The PDK used here is ASAP7 with modified .lib files: the timing, capacitance and power values were changed, while the .lef, .gds and wire RC files are unchanged. All results below are for the modified .lib, and differ from what the original PDK gives.

`src/rtl/apb_cmd_master_pkg.sv`:
```
// Shared types for the APB command master: FSM states, APB address width, latched command.
// Pure declarations; no timing or flow-control behaviour of its own.
package apb_cmd_master_pkg;

  localparam int PADDR_W = 8;

  typedef enum logic [1:0] {
    IDLE   = 2'd0,
    SETUP  = 2'd1,
    ACCESS = 2'd2,
    RESP   = 2'd3
  } state_t;

  typedef struct packed {
    logic               write;
    logic [PADDR_W-1:0] addr;
  } cmd_t;

endpackage

```
`src/rtl/apb_cmd_timeout.sv`:
```
// ACCESS-phase watchdog: counts enabled cycles, flags the LIMIT-th one; built only with APB_CMD_MASTER_TIMEOUT_EN.
// Latency: expired is combinational from the count; clear has priority; no backpressure.
module apb_cmd_timeout #(
  parameter int unsigned LIMIT = 255
) (
  input  logic clk,
  input  logic rst_n,
  input  logic clear,
  input  logic enable,
  output logic expired
);

  localparam logic [15:0] LAST = 16'(LIMIT - 1);

  logic [15:0] cnt_q;
  logic [15:0] cnt_d;

  always_comb begin
    cnt_d = cnt_q;
    if (clear) begin
      cnt_d = '0;
    end else if (enable && (cnt_q != 16'hFFFF)) begin
      cnt_d = cnt_q + 16'd1;
    end
  end

  always_ff @(posedge clk or negedge rst_n) begin
    if (!rst_n) begin
      cnt_q <= '0;
    end else begin
      cnt_q <= cnt_d;
    end
  end

  // cnt_q holds the number of ACCESS cycles already completed.
  assign expired = enable && (cnt_q == LAST);

endmodule

```
`src/rtl/apb_cmd_master.sv`:
```
// Command/response to APB bridge; optional ACCESS timeout under APB_CMD_MASTER_TIMEOUT_EN.
// Latency: accept N, PSEL N+1, PENABLE N+2, RSP_VALID N+3 (zero-wait slave); one command in flight, CMD_READY only in IDLE.
module apb_cmd_master
  import apb_cmd_master_pkg::*;
#(
  parameter int APB_WIDTH      = 32,
  parameter int TIMEOUT_CYCLES = 255
) (
  input  logic                 PCLK,
  input  logic                 PRESETN,
  input  logic                 CMD_VALID,
  output logic                 CMD_READY,
  input  logic                 CMD_WRITE,
  input  logic [PADDR_W-1:0]   CMD_ADDR,
  input  logic [APB_WIDTH-1:0] CMD_WDATA,
  output logic                 RSP_VALID,
  input  logic                 RSP_READY,
  output logic [APB_WIDTH-1:0] RSP_RDATA,
  output logic                 RSP_ERR,
  output logic                 PSEL,
  output logic                 PENABLE,
  output logic                 PWRITE,
  output logic [PADDR_W-1:0]   PADDR,
  output logic [APB_WIDTH-1:0] PWDATA,
  input  logic [APB_WIDTH-1:0] PRDATA,
  input  logic                 PREADY,
  input  logic                 PSLVERR
);

  if (!(APB_WIDTH == 8 || APB_WIDTH == 16 || APB_WIDTH == 32)) begin : g_bad_width
    $error("apb_cmd_master: APB_WIDTH must be 8, 16 or 32");
  end
  if (TIMEOUT_CYCLES < 1 || TIMEOUT_CYCLES > 65535) begin : g_bad_timeout
    $error("apb_cmd_master: TIMEOUT_CYCLES must be 1..65535");
  end

  state_t               state_q, state_d;
  cmd_t                 cmd_q, cmd_d;
  logic [APB_WIDTH-1:0] pwdata_q, pwdata_d;
  logic [APB_WIDTH-1:0] rsp_rdata_q, rsp_rdata_d;
  logic                 rsp_err_q, rsp_err_d;
  logic                 timeout_hit;

`ifdef APB_CMD_MASTER_TIMEOUT_EN
  apb_cmd_timeout #(
    .LIMIT (TIMEOUT_CYCLES)
  ) u_timeout (
    .clk     (PCLK),
    .rst_n   (PRESETN),
    .clear   (state_q != ACCESS),
    .enable  (state_q == ACCESS),
    .expired (timeout_hit)
  );
`else
  assign timeout_hit = 1'b0;
`endif

  always_ff @(posedge PCLK or negedge PRESETN) begin
    if (!PRESETN) begin
      state_q <= IDLE;
    end else begin
      state_q <= state_d;
    end
  end

  always_comb begin
    state_d = state_q;
    unique case (state_q)
      IDLE:    if (CMD_VALID) state_d = SETUP;
      SETUP:   state_d = ACCESS;
      ACCESS:  if (PREADY || timeout_hit) state_d = RESP;
      RESP:    if (RSP_READY) state_d = IDLE;
      default: state_d = IDLE;
    endcase
  end

  always_comb begin
    CMD_READY = (state_q == IDLE);
    PSEL      = (state_q == SETUP) || (state_q == ACCESS);
    PENABLE   = (state_q == ACCESS);
    RSP_VALID = (state_q == RESP);
  end

  // A real PREADY wins over a timeout landing on the same edge.
  always_comb begin
    cmd_d       = cmd_q;
    pwdata_d    = pwdata_q;
    rsp_rdata_d = rsp_rdata_q;
    rsp_err_d   = rsp_err_q;
    if (state_q == IDLE && CMD_VALID) begin
      cmd_d.write = CMD_WRITE;
      cmd_d.addr  = CMD_ADDR;
      pwdata_d    = CMD_WDATA;
    end
    if (state_q == ACCESS) begin
      if (PREADY) begin
        rsp_err_d   = PSLVERR;
        rsp_rdata_d = (!cmd_q.write && !PSLVERR) ? PRDATA : '0;
      end else if (timeout_hit) begin
        rsp_err_d   = 1'b1;
        rsp_rdata_d = '0;
      end
    end
  end

  always_ff @(posedge PCLK or negedge PRESETN) begin
    if (!PRESETN) begin
      cmd_q       <= '0;
      pwdata_q    <= '0;
      rsp_rdata_q <= '0;
      rsp_err_q   <= 1'b0;
    end else begin
      cmd_q       <= cmd_d;
      pwdata_q    <= pwdata_d;
      rsp_rdata_q <= rsp_rdata_d;
      rsp_err_q   <= rsp_err_d;
    end
  end

  assign PWRITE    = cmd_q.write;
  assign PADDR     = cmd_q.addr;
  assign PWDATA    = pwdata_q;
  assign RSP_RDATA = rsp_rdata_q;
  assign RSP_ERR   = rsp_err_q;

endmodule

```
`config.mk`:
```
export PLATFORM = asap7
export DESIGN_NAME = apb_cmd_master
export DESIGN_NICKNAME = d
export VERILOG_FILES = /design/src/rtl/apb_cmd_master_pkg.sv /design/src/rtl/apb_cmd_timeout.sv /design/src/rtl/apb_cmd_master.sv
export SDC_FILE = /design/constraint.sdc
export NUM_CORES = 1
export LEC_CHECK = 0
export BC_NLDM_LIB_FILES = /design/modified/asap7sc7p5t_AO_RVT_FF_nldm_211120.lib /design/modified/asap7sc7p5t_INVBUF_RVT_FF_nldm_220122.lib /design/modified/asap7sc7p5t_OA_RVT_FF_nldm_211120.lib /design/modified/asap7sc7p5t_SIMPLE_RVT_FF_nldm_211120.lib /design/modified/asap7sc7p5t_SEQ_RVT_FF_nldm_220123.lib
export BUFFER_PORTS_ARGS = -buffer_cell BUFx3_ASAP7_75t_R
export CORE_MARGIN = 2
export CORE_UTILIZATION = 55
export CORNER = BC
export DETAILED_ROUTE_END_ITERATION = 12
export PLACE_DENSITY = 0.86
export SLEW_MARGIN = 25
export SYNTH_ARGS = -nofsm -noshare
export SYNTH_HDL_FRONTEND = slang
export SYNTH_SLANG_ARGS = --single-unit
```
`constraint.sdc`:
```
# times in ps, capacitances in fF
create_clock -name PCLK -period 350 [get_ports PCLK]
set_input_delay 70 -clock PCLK [delete_from_list [all_inputs] [get_ports PCLK]]
set_output_delay 70 -clock PCLK [all_outputs]
set_load 2 [all_outputs]
```
`asap7_excerpts/config.mk`:
```
# Some lines of asap7/config.mk
# The design's config.mk overrides what is set with ?=.
export DONT_USE_CELLS          = *x1p*_ASAP7* *xp*_ASAP7*
export DONT_USE_CELLS          += SDF* ICG*
export IO_PLACER_H             ?= M4
export IO_PLACER_V             ?= M5
export PLACE_DENSITY ?= 0.60
export MIN_ROUTING_LAYER       ?= M2
export MIN_CLK_ROUTING_LAYER   ?= M4
export MAX_ROUTING_LAYER       ?= M7
```
`asap7_excerpts/tech.lef`:
```
# Some lines of asap7/lef/asap7_tech_1x_201209.lef
LAYER M2
  TYPE ROUTING ;
  DIRECTION HORIZONTAL ;
  WIDTH 0.018 ;
  PITCH 0.045 0.036 ;
END M2
LAYER M3
  TYPE ROUTING ;
  DIRECTION VERTICAL ;
  PITCH 0.036 ;
  WIDTH 0.018 ;
END M3
LAYER M4
  TYPE ROUTING ;
  DIRECTION HORIZONTAL ;
  PITCH 0.048 ;
  WIDTH 0.024 ;
END M4
LAYER M5
  TYPE ROUTING ;
  DIRECTION VERTICAL ;
  PITCH 0.048 ;
  WIDTH 0.024 ;
END M5
LAYER M6
  TYPE ROUTING ;
  DIRECTION HORIZONTAL ;
  PITCH 0.064 ;
  WIDTH 0.032 ;
END M6
LAYER M7
  TYPE ROUTING ;
  DIRECTION VERTICAL ;
  PITCH 0.064 ;
  WIDTH 0.032 ;
  TYPE ROUTING ;
  DIRECTION VERTICAL ;
END M7
# Some lines of asap7/lef/asap7sc7p5t_28_R_1x_220121a.lef
SITE asap7sc7p5t
  CLASS CORE ;
  SIZE 0.054 BY 0.270 ;
END asap7sc7p5t
```
`asap7_excerpts/setRC.tcl`:
```
# Some lines of asap7/setRC.tcl
# kohm/um and fF/um, for estimates until the routed wires are extracted.
set_layer_rc -layer M2 -resistance 4.62311E-02 -capacitance 1.84542E-01
set_layer_rc -layer M3 -resistance 3.63251E-02 -capacitance 1.53955E-01
set_layer_rc -layer M4 -resistance 2.03083E-02 -capacitance 1.89434E-01
set_layer_rc -layer M5 -resistance 1.93005E-02 -capacitance 1.71593E-01
set_layer_rc -layer M6 -resistance 1.18619E-02 -capacitance 1.76146E-01
set_layer_rc -layer M7 -resistance 1.25311E-02 -capacitance 1.47030E-01
set_wire_rc -signal -resistance 3.23151E-02 -capacitance 1.73323E-01
set_wire_rc -clock -resistance 5.13971E-02 -capacitance 1.44549E-01
```
`asap7_excerpts/modified/cells.lib`:
```
/* Modified .lib (not the original ASAP7 values) */
/* Excerpt of the modified library that the flow read. It holds, for a selection of cell families,
   the type with the most total area after synthesis of the first run. Some cells of the worst setup
   path after synthesis of the first run are included. Delay tables are given for some arcs of that
   path, cut to the rows and columns near its slews and loads. The other tables are samples, cut to
   their first index points. All files have the units and conditions of the first. Everything else
   is left out. */
/* /design/modified/asap7sc7p5t_AO_RVT_FF_nldm_211120.lib (modified) */
library (asap7sc7p5t_AO_RVT_FF_nldm_211120) {
  delay_model : table_lookup;
  capacitive_load_unit (1,ff);
  leakage_power_unit : "1pW";
  time_unit : "1ps";
  voltage_unit : "1V";
  nom_voltage : 0.77;
  lu_table_template (delay_template_7x7_x1) {
    variable_1 : input_net_transition;
    variable_2 : total_output_net_capacitance;
  }
  power_lut_template (power_template_7x7_x1) {
    variable_1 : input_transition_time;
    variable_2 : total_output_net_capacitance;
  }
  cell (AO31x2_ASAP7_75t_R) {
    area : 0.23328;
    leakage_power () {
      value : 119.056;
    }
    pin (Y) {
      direction : output;
      function : "(A1 * A2 * A3) + (B)";
      max_capacitance : 92.16;
      timing () {
        related_pin : "A1";
        timing_sense : positive_unate;
        timing_type : combinational;
        cell_rise (delay_template_7x7_x1) {
          index_1 ("5, 10");
          index_2 ("1.44, 2.88");
          values ( \
            "15.6718, 18.2756", \
            "17.0966, 19.701" \
          );
        }
      }
      internal_power () {
        related_pin : "B";
        when : "(!A1 * !A2 * !A3)";
        rise_power (power_template_7x7_x1) {
          index_1 ("5, 10");
          index_2 ("1.44, 2.88, 5.76");
          values ( \
            "0.177666, 0.188503, 0.199898", \
            "0.165743, 0.174831, 0.186304" \
          );
        }
      }
    }
    pin (A1) {
      direction : input;
      capacitance : 1.23661;
      rise_capacitance : 1.22024;
      fall_capacitance : 1.23661;
    }
    pin (A2) {
      direction : input;
      capacitance : 1.15767;
      rise_capacitance : 1.15767;
      fall_capacitance : 1.15603;
    }
    pin (A3) {
      direction : input;
      capacitance : 1.1476;
      rise_capacitance : 1.1476;
      fall_capacitance : 1.14603;
    }
    pin (B) {
      direction : input;
      capacitance : 0.995971;
      rise_capacitance : 0.995971;
      fall_capacitance : 0.99529;
    }
  }
}
/* /design/modified/asap7sc7p5t_INVBUF_RVT_FF_nldm_220122.lib (modified) */
library (asap7sc7p5t_INVBUF_RVT_FF_nldm_211120) {
  lu_table_template (delay_template_7x7_x1) {
    variable_1 : input_net_transition;
    variable_2 : total_output_net_capacitance;
  }
  cell (BUFx2_ASAP7_75t_R) {
    area : 0.0729;
    leakage_power () {
      value : 71.3225;
    }
    pin (Y) {
      direction : output;
      function : "A";
      max_capacitance : 92.16;
      timing () {
        related_pin : "A";
        timing_sense : positive_unate;
        timing_type : combinational;
        cell_fall (delay_template_7x7_x1) {
          index_1 ("20, 40, 80");
          index_2 ("2.88, 5.76, 11.52, 23.04");
          values ( \
            "24.0477, 28.5186, 36.6579, 52.548", \
            "29.8107, 34.4341, 42.6802, 58.5907", \
            "37.8401, 42.5908, 51.0653, 66.9335" \
          );
        }
      }
    }
    pin (A) {
      direction : input;
      capacitance : 0.565501;
      rise_capacitance : 0.565501;
      fall_capacitance : 0.565172;
    }
  }
  cell (BUFx3_ASAP7_75t_R) {
    area : 0.08748;
    pin (Y) {
      direction : output;
      function : "A";
      max_capacitance : 92.16;
      timing () {
        related_pin : "A";
        timing_sense : positive_unate;
        timing_type : combinational;
        cell_fall (delay_template_7x7_x1) {
          index_1 ("10, 20, 40");
          index_2 ("5.76, 11.52");
          values ( \
            "21.3703, 27.0338", \
            "25.0113, 30.6899", \
            "30.7137, 36.5041" \
          );
        }
      }
    }
    pin (A) {
      direction : input;
      capacitance : 0.679643;
      rise_capacitance : 0.679499;
      fall_capacitance : 0.679643;
    }
  }
  cell (INVx1_ASAP7_75t_R) {
    area : 0.04374;
    leakage_power () {
      value : 17.6127;
    }
    pin (Y) {
      direction : output;
      function : "!A";
      max_capacitance : 46.08;
      timing () {
        related_pin : "A";
        timing_sense : negative_unate;
        timing_type : combinational;
        cell_rise (delay_template_7x7_x1) {
          index_1 ("5, 10, 20");
          index_2 ("0.72, 1.44, 2.88");
          values ( \
            "5.92027, 8.17137, 12.5794", \
            "7.60503, 10.0883, 14.4764", \
            "9.98929, 13.2878, 18.4854" \
          );
        }
      }
    }
    pin (A) {
      direction : input;
      capacitance : 0.738413;
      rise_capacitance : 0.738372;
      fall_capacitance : 0.738413;
    }
  }
}
/* /design/modified/asap7sc7p5t_OA_RVT_FF_nldm_211120.lib (modified) */
library (asap7sc7p5t_OA_RVT_FF_nldm_211120) {
  lu_table_template (delay_template_7x7_x1) {
    variable_1 : input_net_transition;
    variable_2 : total_output_net_capacitance;
  }
  cell (OA21x2_ASAP7_75t_R) {
    area : 0.10206;
    leakage_power () {
      value : 84.059;
    }
    pin (Y) {
      direction : output;
      function : "(A1 * B) + (A2 * B)";
      max_capacitance : 92.16;
      timing () {
        related_pin : "A1";
        timing_sense : positive_unate;
        timing_type : combinational;
        cell_rise (delay_template_7x7_x1) {
          index_1 ("5, 10");
          index_2 ("1.44, 2.88");
          values ( \
            "15.6223, 18.15", \
            "17.0821, 19.6103" \
          );
        }
      }
    }
    pin (A1) {
      direction : input;
      capacitance : 0.587439;
      rise_capacitance : 0.579614;
      fall_capacitance : 0.587439;
    }
    pin (A2) {
      direction : input;
      capacitance : 0.616065;
      rise_capacitance : 0.616065;
      fall_capacitance : 0.616;
    }
    pin (B) {
      direction : input;
      capacitance : 0.604505;
      rise_capacitance : 0.604505;
      fall_capacitance : 0.597789;
    }
  }
}
/* /design/modified/asap7sc7p5t_SIMPLE_RVT_FF_nldm_211120.lib (modified) */
library (asap7sc7p5t_SIMPLE_RVT_FF_nldm_250407) {
  lu_table_template (delay_template_7x7) {
    variable_1 : input_net_transition;
    variable_2 : total_output_net_capacitance;
  }
  power_lut_template (power_template_7x7) {
    variable_1 : input_transition_time;
    variable_2 : total_output_net_capacitance;
  }
  cell (AND2x2_ASAP7_75t_R) {
    area : 0.08748;
    pin (Y) {
      direction : output;
      function : "(A * B)";
      max_capacitance : 92.16;
      timing () {
        related_pin : "B";
        timing_sense : positive_unate;
        timing_type : combinational;
        cell_fall (delay_template_7x7) {
          index_1 ("20, 40");
          index_2 ("1.44, 2.88, 5.76");
          values ( \
            "23.8374, 26.6671, 31.5448", \
            "29.9461, 32.9547, 37.9556" \
          );
        }
      }
    }
    pin (A) {
      direction : input;
      capacitance : 0.63339;
      rise_capacitance : 0.63339;
      fall_capacitance : 0.620744;
    }
    pin (B) {
      direction : input;
      capacitance : 0.646252;
      rise_capacitance : 0.645276;
      fall_capacitance : 0.646252;
    }
  }
  cell (AND3x1_ASAP7_75t_R) {
    area : 0.08748;
    cell_leakage_power : 39.3342;
    leakage_power () {
      value : 39.3342;
    }
    pin (Y) {
      direction : output;
      function : "(A * B * C)";
      max_capacitance : 46.08;
    }
    pin (A) {
      direction : input;
      capacitance : 0.731721;
      rise_capacitance : 0.730713;
      fall_capacitance : 0.731721;
    }
    pin (B) {
      direction : input;
      capacitance : 0.685941;
      rise_capacitance : 0.685941;
      fall_capacitance : 0.673429;
    }
    pin (C) {
      direction : input;
      capacitance : 0.722867;
      rise_capacitance : 0.722867;
      fall_capacitance : 0.709495;
    }
  }
  cell (NAND2x1_ASAP7_75t_R) {
    area : 0.08748;
    cell_leakage_power : 56.2276;
    leakage_power () {
      value : 56.2276;
    }
    pin (Y) {
      direction : output;
      function : "(!A) + (!B)";
      max_capacitance : 46.08;
      timing () {
        related_pin : "A";
        timing_sense : negative_unate;
        timing_type : combinational;
        cell_rise (delay_template_7x7) {
          index_1 ("5, 10, 20");
          index_2 ("0.72, 1.44, 2.88");
          values ( \
            "13.4936, 16.9775, 23.7498", \
            "16.3455, 19.8503, 26.6686", \
            "21.3921, 25.5622, 32.6494" \
          );
        }
      }
    }
    pin (A) {
      direction : input;
      capacitance : 0.809235;
      rise_capacitance : 0.809235;
      fall_capacitance : 0.783983;
    }
    pin (B) {
      direction : input;
      capacitance : 0.810412;
      rise_capacitance : 0.809205;
      fall_capacitance : 0.810412;
    }
  }
  cell (NOR2x1_ASAP7_75t_R) {
    area : 0.08748;
    cell_leakage_power : 26.6063;
    leakage_power () {
      value : 26.6063;
    }
    pin (Y) {
      direction : output;
      function : "(!A * !B)";
      max_capacitance : 46.08;
      timing () {
        related_pin : "A";
        timing_sense : negative_unate;
        timing_type : combinational;
        cell_rise (delay_template_7x7) {
          index_1 ("5, 10, 20");
          index_2 ("0.72, 1.44");
          values ( \
            "10.1594, 12.9879", \
            "11.9842, 14.903", \
            "14.3352, 17.8152" \
          );
        }
      }
      internal_power () {
        related_pin : "B";
        rise_power (power_template_7x7) {
          index_1 ("5, 10, 20");
          index_2 ("0.72, 1.44");
          values ( \
            "0.326355, 0.333897", \
            "0.31797, 0.324224", \
            "0.316488, 0.319661" \
          );
        }
      }
    }
    pin (A) {
      direction : input;
      capacitance : 1.04586;
      rise_capacitance : 1.01064;
      fall_capacitance : 1.04586;
    }
    pin (B) {
      direction : input;
      capacitance : 1.06002;
      rise_capacitance : 1.06002;
      fall_capacitance : 1.05814;
    }
  }
  cell (OR3x1_ASAP7_75t_R) {
    area : 0.08748;
    cell_leakage_power : 51.6928;
    leakage_power () {
      value : 51.6928;
    }
    pin (Y) {
      direction : output;
      function : "(A) + (B) + (C)";
      max_capacitance : 46.08;
      timing () {
        related_pin : "A";
        timing_sense : positive_unate;
        timing_type : combinational;
        cell_rise (delay_template_7x7) {
          index_1 ("5, 10");
          index_2 ("0.72, 1.44, 2.88");
          values ( \
            "10.7844, 13.0314, 17.2431", \
            "12.3036, 14.5534, 18.7732" \
          );
        }
      }
    }
    pin (A) {
      direction : input;
      capacitance : 0.607936;
      rise_capacitance : 0.607936;
      fall_capacitance : 0.606794;
    }
    pin (B) {
      direction : input;
      capacitance : 0.570264;
      rise_capacitance : 0.559358;
      fall_capacitance : 0.570264;
    }
    pin (C) {
      direction : input;
      capacitance : 0.601029;
      rise_capacitance : 0.588842;
      fall_capacitance : 0.601029;
    }
  }
  cell (TIEHIx1_ASAP7_75t_R) {
    area : 0.04374;
    cell_leakage_power : 0.622689;
    leakage_power () {
      value : 0.622689;
    }
    pin (H) {
      direction : output;
      function : "1";
    }
  }
  cell (XOR2x2_ASAP7_75t_R) {
    area : 0.16038;
    cell_leakage_power : 118.29;
    leakage_power () {
      value : 118.29;
    }
    pin (Y) {
      direction : output;
      function : "(A * !B) + (!A * B)";
      max_capacitance : 92.16;
      timing () {
        related_pin : "A";
        timing_sense : non_unate;
        timing_type : combinational;
        cell_rise (delay_template_7x7) {
          index_1 ("5, 10, 20");
          index_2 ("1.44, 2.88");
          values ( \
            "39.6658, 44.1051", \
            "42.1854, 46.6318", \
            "46.5674, 51.0176" \
          );
        }
      }
    }
    pin (A) {
      direction : input;
      capacitance : 1.04562;
      rise_capacitance : 0.964655;
      fall_capacitance : 1.04562;
    }
    pin (B) {
      direction : input;
      capacitance : 1.13583;
      rise_capacitance : 1.13583;
      fall_capacitance : 1.12896;
    }
  }
}
/* /design/modified/asap7sc7p5t_SEQ_RVT_FF_nldm_220123.lib (modified) */
library (asap7sc7p5t_SEQ_RVT_FF_nldm_220123) {
  lu_table_template (delay_template_7x7) {
    variable_1 : input_net_transition;
    variable_2 : total_output_net_capacitance;
  }
  power_lut_template (passive_power_template_7x1) {
    variable_1 : input_transition_time;
  }
  cell (DFFASRHQNx1_ASAP7_75t_R) {
    area : 0.37908;
    leakage_power () {
      value : 131.563;
    }
    pin (QN) {
      direction : output;
      function : "IQN";
      max_capacitance : 46.08;
      timing () {
        related_pin : "CLK";
        timing_sense : non_unate;
        timing_type : rising_edge;
        cell_fall (delay_template_7x7) {
          index_1 ("5, 10");
          index_2 ("2.88, 5.76");
          values ( \
            "49.562, 59.7733", \
            "51.1922, 61.4004" \
          );
        }
      }
    }
    pin (CLK) {
      direction : input;
      capacitance : 0.382396;
      rise_capacitance : 0.382396;
      fall_capacitance : 0.382248;
      internal_power () {
        when : "(!D * !RESETN * !SETN * !QN)";
        rise_power (passive_power_template_7x1) {
          index_1 ("5, 10");
          values ( \
            "0.264255, 0.260431" \
          );
        }
      }
    }
    pin (D) {
      direction : input;
      capacitance : 0.473806;
      rise_capacitance : 0.473806;
      fall_capacitance : 0.471588;
    }
    pin (RESETN) {
      direction : input;
      capacitance : 0.610211;
      rise_capacitance : 0.610211;
      fall_capacitance : 0.60823;
    }
    pin (SETN) {
      direction : input;
      capacitance : 0.88499;
      rise_capacitance : 0.883204;
      fall_capacitance : 0.88499;
    }
    ff (IQN,IQNN) {
      clear : "!SETN";
      clocked_on : "CLK";
      next_state : "!D";
      preset : "!RESETN";
    }
  }
}
```
Results with the modified .lib:
# Word-level counts from Yosys, hierarchy flattened
# Cells that the tools add are included.
# word_totals
wordCells	27
output_inout_bits	78
reg_bits	76
inputBits	79
# classes
n_reduce_logical	8
n_eq_ne	6
muxes	7
# ops
cell	count
two-way mux 32 bit	2
case mux 2 bit (4 select lines)	1
two-way mux 2 bit	3
== test 2 bit, second input constant	2
inequality test 2 x 1 -> 1 bit, second input constant	2
AND reduction 3 bit	1
== test 2 x 1 -> 1 bit, second input constant	1
logical AND 1 bit	2
zero test 1 bit	2
zero test 2 bit	1
inequality test 2 bit, second input constant	1
AND reduction 2 bit	1
logical OR 1 bit	1
two-way mux 1 bit	1

# Depth between registers and ports, before layout
# Gate-level depths: netlist of the first run.
# depth
depth_word	4
ltp_mapped	6
ltp_nobuf	3

# Least setup slack after synthesis of the first run
# Ideal clock, no wire load.
# synth_path
path_type	register to output
from	reg state_q[0]
to	out PENABLE
required_ps	280.0
path_stages_with_launch	4
setup_slack_ps	133.9
arrival_ps	146.1
path_buffers	2
cell_sequence	DFFASRHQNx1 > BUFx3 > BUFx2 > AND2x2
# synth_between
elab_chain_len	1
# synth_rtl
element	line_no	text
start, declared	apb_cmd_master.sv:37	state_t state_q, state_d;
start signal, assigned	apb_cmd_master.sv:62	state_q <= state_d;
== test 2 bit	apb_cmd_master.sv:80	PENABLE = (state_q == ACCESS);
end, declared	apb_cmd_master.sv:21	output logic PENABLE,
# Every way passes these cells.

# Worst setup path in the final report of the first run
# Ends and elaborated chain as after synthesis.

# The excerpt's cells in the synthesized netlist of the first run
# synth_cell_usage
cell	count	area_um2
DFFASRHQNx1	76	28.810
AO31x2	32	7.465
NOR2x1	42	3.674
INVx1	77	3.368
OA21x2	32	3.266
AND3x1	32	2.799
BUFx2	23	1.677
AND2x2	2	0.175
BUFx3	2	0.175
NAND2x1	2	0.175
XOR2x2	1	0.160
OR3x1	1	0.087
TIEHIx1	1	0.044
types not in the excerpt (8)	53	5.730
all cells	376	57.606

# Slew, load and delay along the worst setup path after synthesis of the first run
# Ideal clock, no wire load.
# synth_launch
path_type	register to output
launch_clock_arrival_ps	0.0
# synth_path_arcs
cell	arc	edges	in_slew_ps	fanout	load_cap_fF	cell_delay_ps	out_arrival_ps
DFFASRHQNx1	CLK->QN	rise->fall	0.0	4	3.19	49.0	49.0
BUFx3	A->Y	fall->fall	30.0	10	8.81	30.9	80.0
BUFx2	A->Y	fall->fall	21.4	10	11.05	36.4	116.4
AND2x2	B->Y	fall->fall	35.6	1	2.00	29.8	146.1
# synth_capture
arrival_ps	146.1
required_ps	280.0
setup_slack_ps	133.9

Results with the modified .lib:
==> results of run 1 <==
[metal layers]
layer / wire length, um / part of all wire [%] / up-vias
M1: - / - / 1557
M2: 459 / 33 / 2152
M3: 597 / 43 / 307
M4: 201 / 14 / 109
M5: 134 / 9.6 / 0
M6: 0 / 0 / 0
M7: 0 / 0 / -
[state kept, by name, summed over array words and instances, names as in the netlist]
register   count
PADDR          8
PWDATA        32
PWRITE         1
state_q        2
RSP_ERR        1
RSP_RDATA     32
[final timing paths]
check                                           end  slack, ps  cells after the start
setup / recovery                            PENABLE         51                      3
hold / removal               state_q[1]$_DFFE_PN0P_         20                      2
setup reg to reg             PWDATA[12]$_DFFE_PN0P_        100                      3
hold reg to reg                 RSP_ERR$_DFFE_PN0P_         54                      2
max in group asynchronous  RSP_RDATA[2]$_DFFE_PN0P_        262                      1
min in group asynchronous    PWDATA[11]$_DFFE_PN0P_         29                      1
[layout make-up]
class,count,area (sq um)
repair buffers,162,14.17
flip-flops and latches,76,28.81
well taps,74,2.158
clock inverters,6,0.4228
fillers,503,26.00
tie cells,76,3.324
inverters,78,3.426
clock buffers,10,1.094
multi-input cells,190,22.02
[critical path: stages, from the launching register on]
cell	delay, ps
DFFASRHQNx1	69
BUFx3	50
AND2x2	33
BUFx3	17
[where the power goes]
group          total [mW]  switching [mW]  internal (mW)
clock network       0.173           0.105         0.0680
registers           0.556           0.101          0.455
logic                1.02           0.508          0.512
total                1.75           0.715           1.04
[synth_stat cells]
| master | count | area (sq um) |
|---|---|---|
| AO21x1 | 42 | 3.674 |
| NOR2x1 | 42 | 3.674 |
| AO31x2 | 32 | 7.465 |
| AOI21x1 | 1 | 0.1166 |
| AND2x2 | 2 | 0.1750 |
| OR3x1 | 1 | 0.08748 |
| TIEHIx1 | 1 | 0.04374 |
| OA21x2 | 32 | 3.266 |
| AO32x1 | 1 | 0.1166 |
| DFFASRHQNx1 | 76 | 28.81 |
| XOR2x2 | 1 | 0.1604 |
| NAND2x1 | 2 | 0.1750 |
| INVx1 | 77 | 3.368 |
| BUFx12f | 5 | 1.312 |
| BUFx2 | 23 | 1.677 |
| INVx2 | 1 | 0.05832 |
| BUFx6f | 1 | 0.1458 |
| AND4x1 | 1 | 0.1021 |
| AND3x4 | 1 | 0.2041 |
| BUFx3 | 2 | 0.1750 |
| AND3x1 | 32 | 2.799 |
[kinds of logic after synthesis]
group,after synthesis,synth area share (%)
buffers and inverters,109,11.69
AOI/OAI and AO/OA,108,25.41
and+or+nand+nor,81,12.53
DFF,76,50.01
xor gates and xnor gates,1,0.2784
other,1,0.07593
[metrics by stage]
step                utilization [%]  setup slack [ps]  instance area (sq um)
finish                        74.37             51.08                  75.42
floorplan                         -             133.9                  60.89
global placement              72.87             114.1                  73.91
CTS                           74.37             49.96                  75.42
detailed placement            72.87             108.2                  73.91
global route                  74.37             39.97                  75.42
==> impl_metrics.toml, run 1 <==
[outcome]
status = "complete, no violations"

[layout]
drive_gt1_share_pct = 41.30
layout_common_cells = "BUFx3, INVx1, DFFASRHQNx1, TIEHIx1"
nets = 672
diodes = 0
area_delta_synth_final_pct = 30.93
fin_cells = 672
final_common_cell = "BUFx3"

[worst_setup_path]
critPathLaunch = "state_q[0]$_DFFE_PN0P_"
endpoint_kind = "output pin"
cp_max_fo = 22
worstSetupPathType = "reg2out"
r2r-start = "state_q[0]$_DFFE_PN0P_"
worstPathArrival_ps = 229
critPathLaunchType = "register"
required_ps = 280

[route]
drt_first_pass_iters = 4
vias = 4125
viasPerCell = 6.138
ant_nets = 0
wl_um = 1392
wire_per_inst_um = 2.071
drcViolationCount = 0
drt_iter0_drc = 102

[sta]
final-setup-viol-count = 0
rsz0062_at_grt = "false"
worst_slew_pin_slew_ps = 214.1
fmax_mhz = 3345
fin_crit_sh_pct = 85.41
slew_violations = 0
whs_ps = 19.74
fin_setup_tns_ps = 0
skew_ps = 4.869
fin_crit_ps = 298.9
hold_violations = 0
relSlewSlack_pct = 33.11

[cts]
cts-htree-levels = 3
numCtsBuffers = 9
path_clk_slew_ps = 30
hold_buffers = 0
ctsResizeCount = 0
insertion_delay_ps = 54
cts_tree = "built"
cts_num_sinks = 76
cts-root-buf = "BUFx2"
cts_max_path_buffers = 2
cts_setup_buffers = 0

[synthesis]
syn_area_per_cell_sq_um = 0.1532
ys_seq_elements = 76
postSynthCellCount = 376
ys_types = 21
synth_area_sq_um = 57.61
yosys_warnings = 1
synth-seq-area-share_pct = 50.01

[global_routing]
grt_pass1_vias = 4012
grt_pass1_wl_um = 2113
grt_max_degree = 83
grtUsagem4_pct = 4.684
grt.total_usage_pct = 8.317
grt_overflow = 0
top_usage_layer = "M2"
gr-usage-m2_pct = 16.81
m3_usage_pct = 15.06

[power_and_ir_drop]
ir_drop_uv = 7750
power_mw = 1.750
leakage_nw = 24.68
cellPowerDensity_mw_per_mm2 = 23200

[die]
die_h_um = 14.23
die_w_um = 14.23
rows = 37
ios = 157
core_area_sq_um = 101.4
start_util_pct = 56.80
die_area_sq_um = 202.6

[placed_design]
place_congestion = 0.5287
dp_cells = 656
dpl.hpwl_um = 1077
io_buffer_count = 156

[worst_hold_path]
hold_path_class = "in2reg"
hp-start = "RSP_READY"

[job]
maxCapViolations = 0
(Power assumes the default switching activity.)
==> run 2: changes to the inputs <==
--- a/config.mk
+++ b/config.mk
@@ -11,7 +11,7 @@
 export CORE_UTILIZATION = 55
 export CORNER = BC
 export DETAILED_ROUTE_END_ITERATION = 12
-export PLACE_DENSITY = 0.86
+export PLACE_DENSITY_LB_ADDON = 0.15
 export SLEW_MARGIN = 25
 export SYNTH_ARGS = -nofsm -noshare
 export SYNTH_HDL_FRONTEND = slang
Results with the modified .lib:
==> run 2 against run 1 <==
  * Design area decreased by 0.31%
  * Global-route usage fell by 0.11 points
  * Total power down 2.9%
  * Clock power shrank 27%
==> impl_metrics.toml, run 2 (same netlist as run 1, synthesis figures left out) <==
[outcome]
status = "complete, no violations"

[cts]
ctsResizeCount = 0
cts_setup_buffers = 0
cts-root-buf = "BUFx2"
cts_tree = "built"
cts_max_path_buffers = 2
cts-htree-levels = 3
cts_num_sinks = 76
hold_buffers = 0
path_clk_slew_ps = 23
insertion_delay_ps = 52
numCtsBuffers = 9

[route]
ant_nets = 0
wl_um = 1370
drcViolationCount = 0
drt_iter0_drc = 114
viasPerCell = 6.202
drt_first_pass_iters = 4
vias = 4168
wire_per_inst_um = 2.039

[worst_setup_path]
r2r_slack_ps = 92
crit_slowest_cell = "XOR2x2"
endpoint_kind = "output pin"
required_ps = 280
worstSetupPathType = "reg2out"
crit_family = "XOR/XNOR gates"
cp_num_buf_inv = 2
worstPathArrival_ps = 227
slowest_delay_ps = 60
critPathLaunchType = "register"
cp_max_fo = 19
crit_top_cell = "BUFx3"
path_cells = "BUFx3 > XOR2x2 > BUFx3"

[layout]
area_delta_synth_final_pct = 30.52
fin_util_pct = 74.14
final_common_cell = "BUFx3"
diodes = 0
layout_common_cells = "BUFx3, INVx1, DFFASRHQNx1, TIEHIx1"
drive_gt1_share_pct = 40.97
nets = 674

[sta]
fmax_mhz = 3362
worst_slew_pin_slew_ps = 185.6
fin_crit_ps = 297.4
skew_ps = 3.731
timing.final.ws_setup_ps = 52.58
hold_violations = 0
final-setup-viol-count = 0
slew_violations = 0
rsz0062_at_grt = "false"
fin_setup_tns_ps = 0
fin_crit_sh_pct = 84.98
relSlewSlack_pct = 42.01

[die]
die_area_sq_um = 202.6
ios = 157
die_w_um = 14.23
rows = 37
start_util_pct = 56.80
die_h_um = 14.23
core_area_sq_um = 101.4

[placed_design]
post-place-ws_ps = 100.5
dpl.hpwl_um = 1061
place_congestion = 0.5314
io_buffer_count = 156

[global_routing]
grt_overflow = 0
grt_pass1_wl_um = 2084
grt_pass1_vias = 3922
grt.total_usage_pct = 8.208
grt_max_degree = 77

[worst_hold_path]
hold_path_class = "in2reg"

[power_and_ir_drop]
cellPowerDensity_mw_per_mm2 = 22610
leakage_nw = 24.59
ir_drop_uv = 7214

[job]
maxCapViolations = 0
-- run 2: cell count changes in the layout (fill, tap and decap cells not counted), sizes merged --
cell  previous run  this run
BUF            172       175
INV             84        81
-- run 2: path summary, 6_finish.rpt --
kind,from,cells past startpoint,to
worst max register to register,state_q[0]$_DFFE_PN0P_,4,RSP_RDATA[8]$_DFFE_PN0P_
worst min-delay path,RSP_READY,2,state_q[1]$_DFFE_PN0P_
worst min register to register,RSP_ERR$_DFFE_PN0P_,2,RSP_ERR$_DFFE_PN0P_
max in group asynchronous,PRESETN,1,PWDATA[2]$_DFFE_PN0P_
min in group asynchronous,PRESETN,1,PADDR[2]$_DFFE_PN0P_
worst max-delay path,state_q[0]$_DFFE_PN0P_,3,PSEL
-- run 2: layout make-up --
| type | instances | area (sq um) |
|---|---|---|
| Fill cell | 533 | 26.23 |
| Inverter | 78 | 3.426 |
| Clock buffer | 11 | 0.8456 |
| Tap cell | 74 | 2.158 |
| Sequential cell | 76 | 28.81 |
| Multi-Input combinational cell | 190 | 22.02 |
| Clock inverter | 3 | 0.1458 |
| Tie cell | 76 | 3.324 |
| Timing Repair Buffer | 164 | 14.46 |
-- run 2: through the flow --
step / power (mW) / std cells / instance area, sq um / hold WS, ps
3_5_place_dp: 1.589 / 658 / 74.20 / 51.56
4_1_cts: 1.715 / 672 / 75.19 / 19.05
3_3_place_gp: 1.573 / 658 / 74.20 / 53.02
2_1_floorplan: 1.273 / 451 / 60.89 / 52.08
6_report: 1.700 / 672 / 75.19 / 21.92
5_1_grt: 1.776 / 672 / 75.19 / 17.22
-- run 2: routing by layer --
metal  routed length, um  GRT usage (%)  share of wire (%)  vias to the layer above
M3                   580          14.41                 42                      324
M7                     0              0                  0                        -
M2                   456          17.20                 33                     2180
M6                     0              0                  0                        0
M1                     -              -                  -                     1559
M4                   204          4.368                 15                      103
M5                   129          4.978                9.4                        2
-- run 2: where the power goes --
group	leakage [nW]	internal (mW)	switching, mW
Sequential	6.11	0.455	0.110
Combinational	18.0	0.512	0.496
Clock	0.463	0.0400	0.0870
Total	24.6	1.01	0.693
==> run 3: changes to the inputs <==
--- a/config.mk
+++ b/config.mk
@@ -8,7 +8,7 @@
 export BC_NLDM_LIB_FILES = /design/modified/asap7sc7p5t_AO_RVT_FF_nldm_211120.lib /design/modified/asap7sc7p5t_INVBUF_RVT_FF_nldm_220122.lib /design/modified/asap7sc7p5t_OA_RVT_FF_nldm_211120.lib /design/modified/asap7sc7p5t_SIMPLE_RVT_FF_nldm_211120.lib /design/modified/asap7sc7p5t_SEQ_RVT_FF_nldm_220123.lib
 export BUFFER_PORTS_ARGS = -buffer_cell BUFx3_ASAP7_75t_R
 export CORE_MARGIN = 2
-export CORE_UTILIZATION = 55
+export CORE_UTILIZATION = 52
 export CORNER = BC
 export DETAILED_ROUTE_END_ITERATION = 12
 export PLACE_DENSITY_LB_ADDON = 0.15
==> constraint.sdc (replaced) <==
# times in ps, capacitances in fF
create_clock -name PCLK -period 310 [get_ports PCLK]
set_input_delay 62 -clock PCLK [delete_from_list [all_inputs] [get_ports PCLK]]
set_output_delay 62 -clock PCLK [all_outputs]
set_load 2 [all_outputs]
Results with the modified .lib:
==> run 3 against run 2 <==
  * Die area is 4.1% higher
  * Critical endpoint is now CMD_READY
  * Clock power rose by 21%
  * Cell count is 0.60% higher
  * Critical path type unchanged
  * Global-route usage is 0.34 points lower
==> impl_metrics.toml, run 3 (same netlist as run 1, synthesis figures left out) <==
[outcome]
status = "complete, no violations"

[route]
viasPerCell = 6.004
drt_first_pass_iters = 3
wl_um = 1370
wire_per_inst_um = 2.027
vias = 4059
drcViolationCount = 0
ant_nets = 0
drt_iter0_drc = 117

[layout]
fillCellCount = 586
final_cell_area_sq_um = 75.57
layout_common_cells = "BUFx3, INVx1, DFFASRHQNx1, TIEHIx1"
nets = 675
fin_util_pct = 70.67
fin_cells = 676
drive_gt1_share_pct = 41.17
diodes = 0
final_common_cell = "BUFx3"
area_delta_synth_final_pct = 31.18

[worst_setup_path]
worstSetupEndpoint = "CMD_READY"
cp_num_buf_inv = 2
worstSetupPathType = "reg2out"
slowest_delay_ps = 61
critPathLaunchType = "register"
worstRegToRegCells = 4
crit_family = "buffers and inverters"
r2r-start = "state_q[0]$_DFFE_PN0P_"
cp_max_fo = 20
endpoint_kind = "output pin"
worstPathArrival_ps = 217
crit_slowest_cell = "DFFASRHQNx1"
crit_top_cell = "BUFx3"
critPathLaunch = "state_q[0]$_DFFE_PN0P_"
path_cells = "BUFx3 > AND2x2 > BUFx3"
cp.depth = 3
required_ps = 248
worstReg2RegEnd = "RSP_RDATA[29]$_DFFE_PN0P_"
r2r_slack_ps = 101

[global_routing]
grt_pass1_wl_um = 2131
grt_pass1_vias = 3935
grt.total_usage_pct = 7.873
grt_max_degree = 77
grt_overflow = 0

[cts]
cts_tree = "built"
ctsResizeCount = 0
path_clk_slew_ps = 28
cts-htree-levels = 3
cts_setup_buffers = 0
cts_num_sinks = 76
cts-root-buf = "BUFx2"
cts_max_path_buffers = 2
hold_buffers = 0
numCtsBuffers = 9
insertion_delay_ps = 54

[power_and_ir_drop]
ir_drop_uv = 10640
cellPowerDensity_mw_per_mm2 = 25640
leakage_nw = 24.87
power_mw = 1.938

[placed_design]
dp_cells = 661
place_congestion = 0.5431
dpl.hpwl_um = 1057
io_buffer_count = 156
place_area_sq_um = 74.46

[sta]
hold_violations = 0
worst_slew_pin_slew_ps = 175.1
slew_violations = 0
fin_setup_tns_ps = 0
final-setup-viol-count = 0
fin_crit_ps = 279.3
fin_crit_sh_pct = 90.08
skew_ps = 5.279
rsz0062_at_grt = "false"
fmax_mhz = 3581
relSlewSlack_pct = 45.28

[worst_hold_path]
hold_path_class = "in2reg"
hold_depth = 2

[die]
core_area_sq_um = 106.9
die_w_um = 14.53
die_area_sq_um = 211.0
ios = 157
die_h_um = 14.53
start_util_pct = 53.87
rows = 38

[job]
maxCapViolations = 0
[run 3: changes by cell type in the layout (fill, tap and decap cells not counted), sizes merged]
cell  previous run  this run
BUF            175       176
INV             81        82
[run 3: area by class of cell]
cell class | instances | area [sq um] | area share [%]
clock buffer | 11 | 0.8894 | 1.177
clock inverter | 4 | 0.2187 | 0.2894
inverter | 78 | 3.426 | 4.534
multi-input combinational | 190 | 22.02 | 29.13
sequential | 76 | 28.81 | 38.12
tap | 76 | 2.216 | 2.933
tie | 76 | 3.324 | 4.399
timing repair buffer | 165 | 14.67 | 19.41
[run 3: metrics by stage]
step                      setup slack (ps)  hold slack, ps
final                                30.75           11.09
after global routing                 19.25           5.448
after CTS                            28.92           9.413
after detailed placement             88.47           51.29
after global placement               91.12           51.48
after floorplan                      101.9           44.08
[run 3: where the power goes]
part	internal, mW	leakage, nW	total (mW)	switching [mW]
logic	0.582	18.2	1.15	0.563
clock network	0.0494	0.525	0.154	0.104
registers	0.514	6.11	0.638	0.124
total	1.15	24.9	1.94	0.792
[run 3: layer usage]
| layer | GRT usage [%] | vias up | routed length [um] |
|---|---|---|---|
| M5 | 4.946 | 2 | 140 |
| M3 | 14.10 | 274 | 595 |
| M1 | - | 1562 | - |
| M6 | 0 | 0 | 0 |
| M2 | 15.97 | 2114 | 463 |
| M4 | 4.165 | 107 | 171 |
| M7 | 0 | - | 0 |
[run 3: worst min-delay path by stage]
stage / start / endpoint / slack (ps)
3_5_place_dp: RSP_ERR$_DFFE_PN0P_ / RSP_ERR$_DFFE_PN0P_ / 51
3_3_place_gp: RSP_ERR$_DFFE_PN0P_ / RSP_ERR$_DFFE_PN0P_ / 51
5_1_grt: RSP_READY / state_q[1]$_DFFE_PN0P_ / 5
2_1_floorplan: PRESETN / PADDR[0]$_DFFE_PN0P_ / 44
4_1_cts: RSP_READY / state_q[1]$_DFFE_PN0P_ / 9
6_report: RSP_READY / state_q[1]$_DFFE_PN0P_ / 11
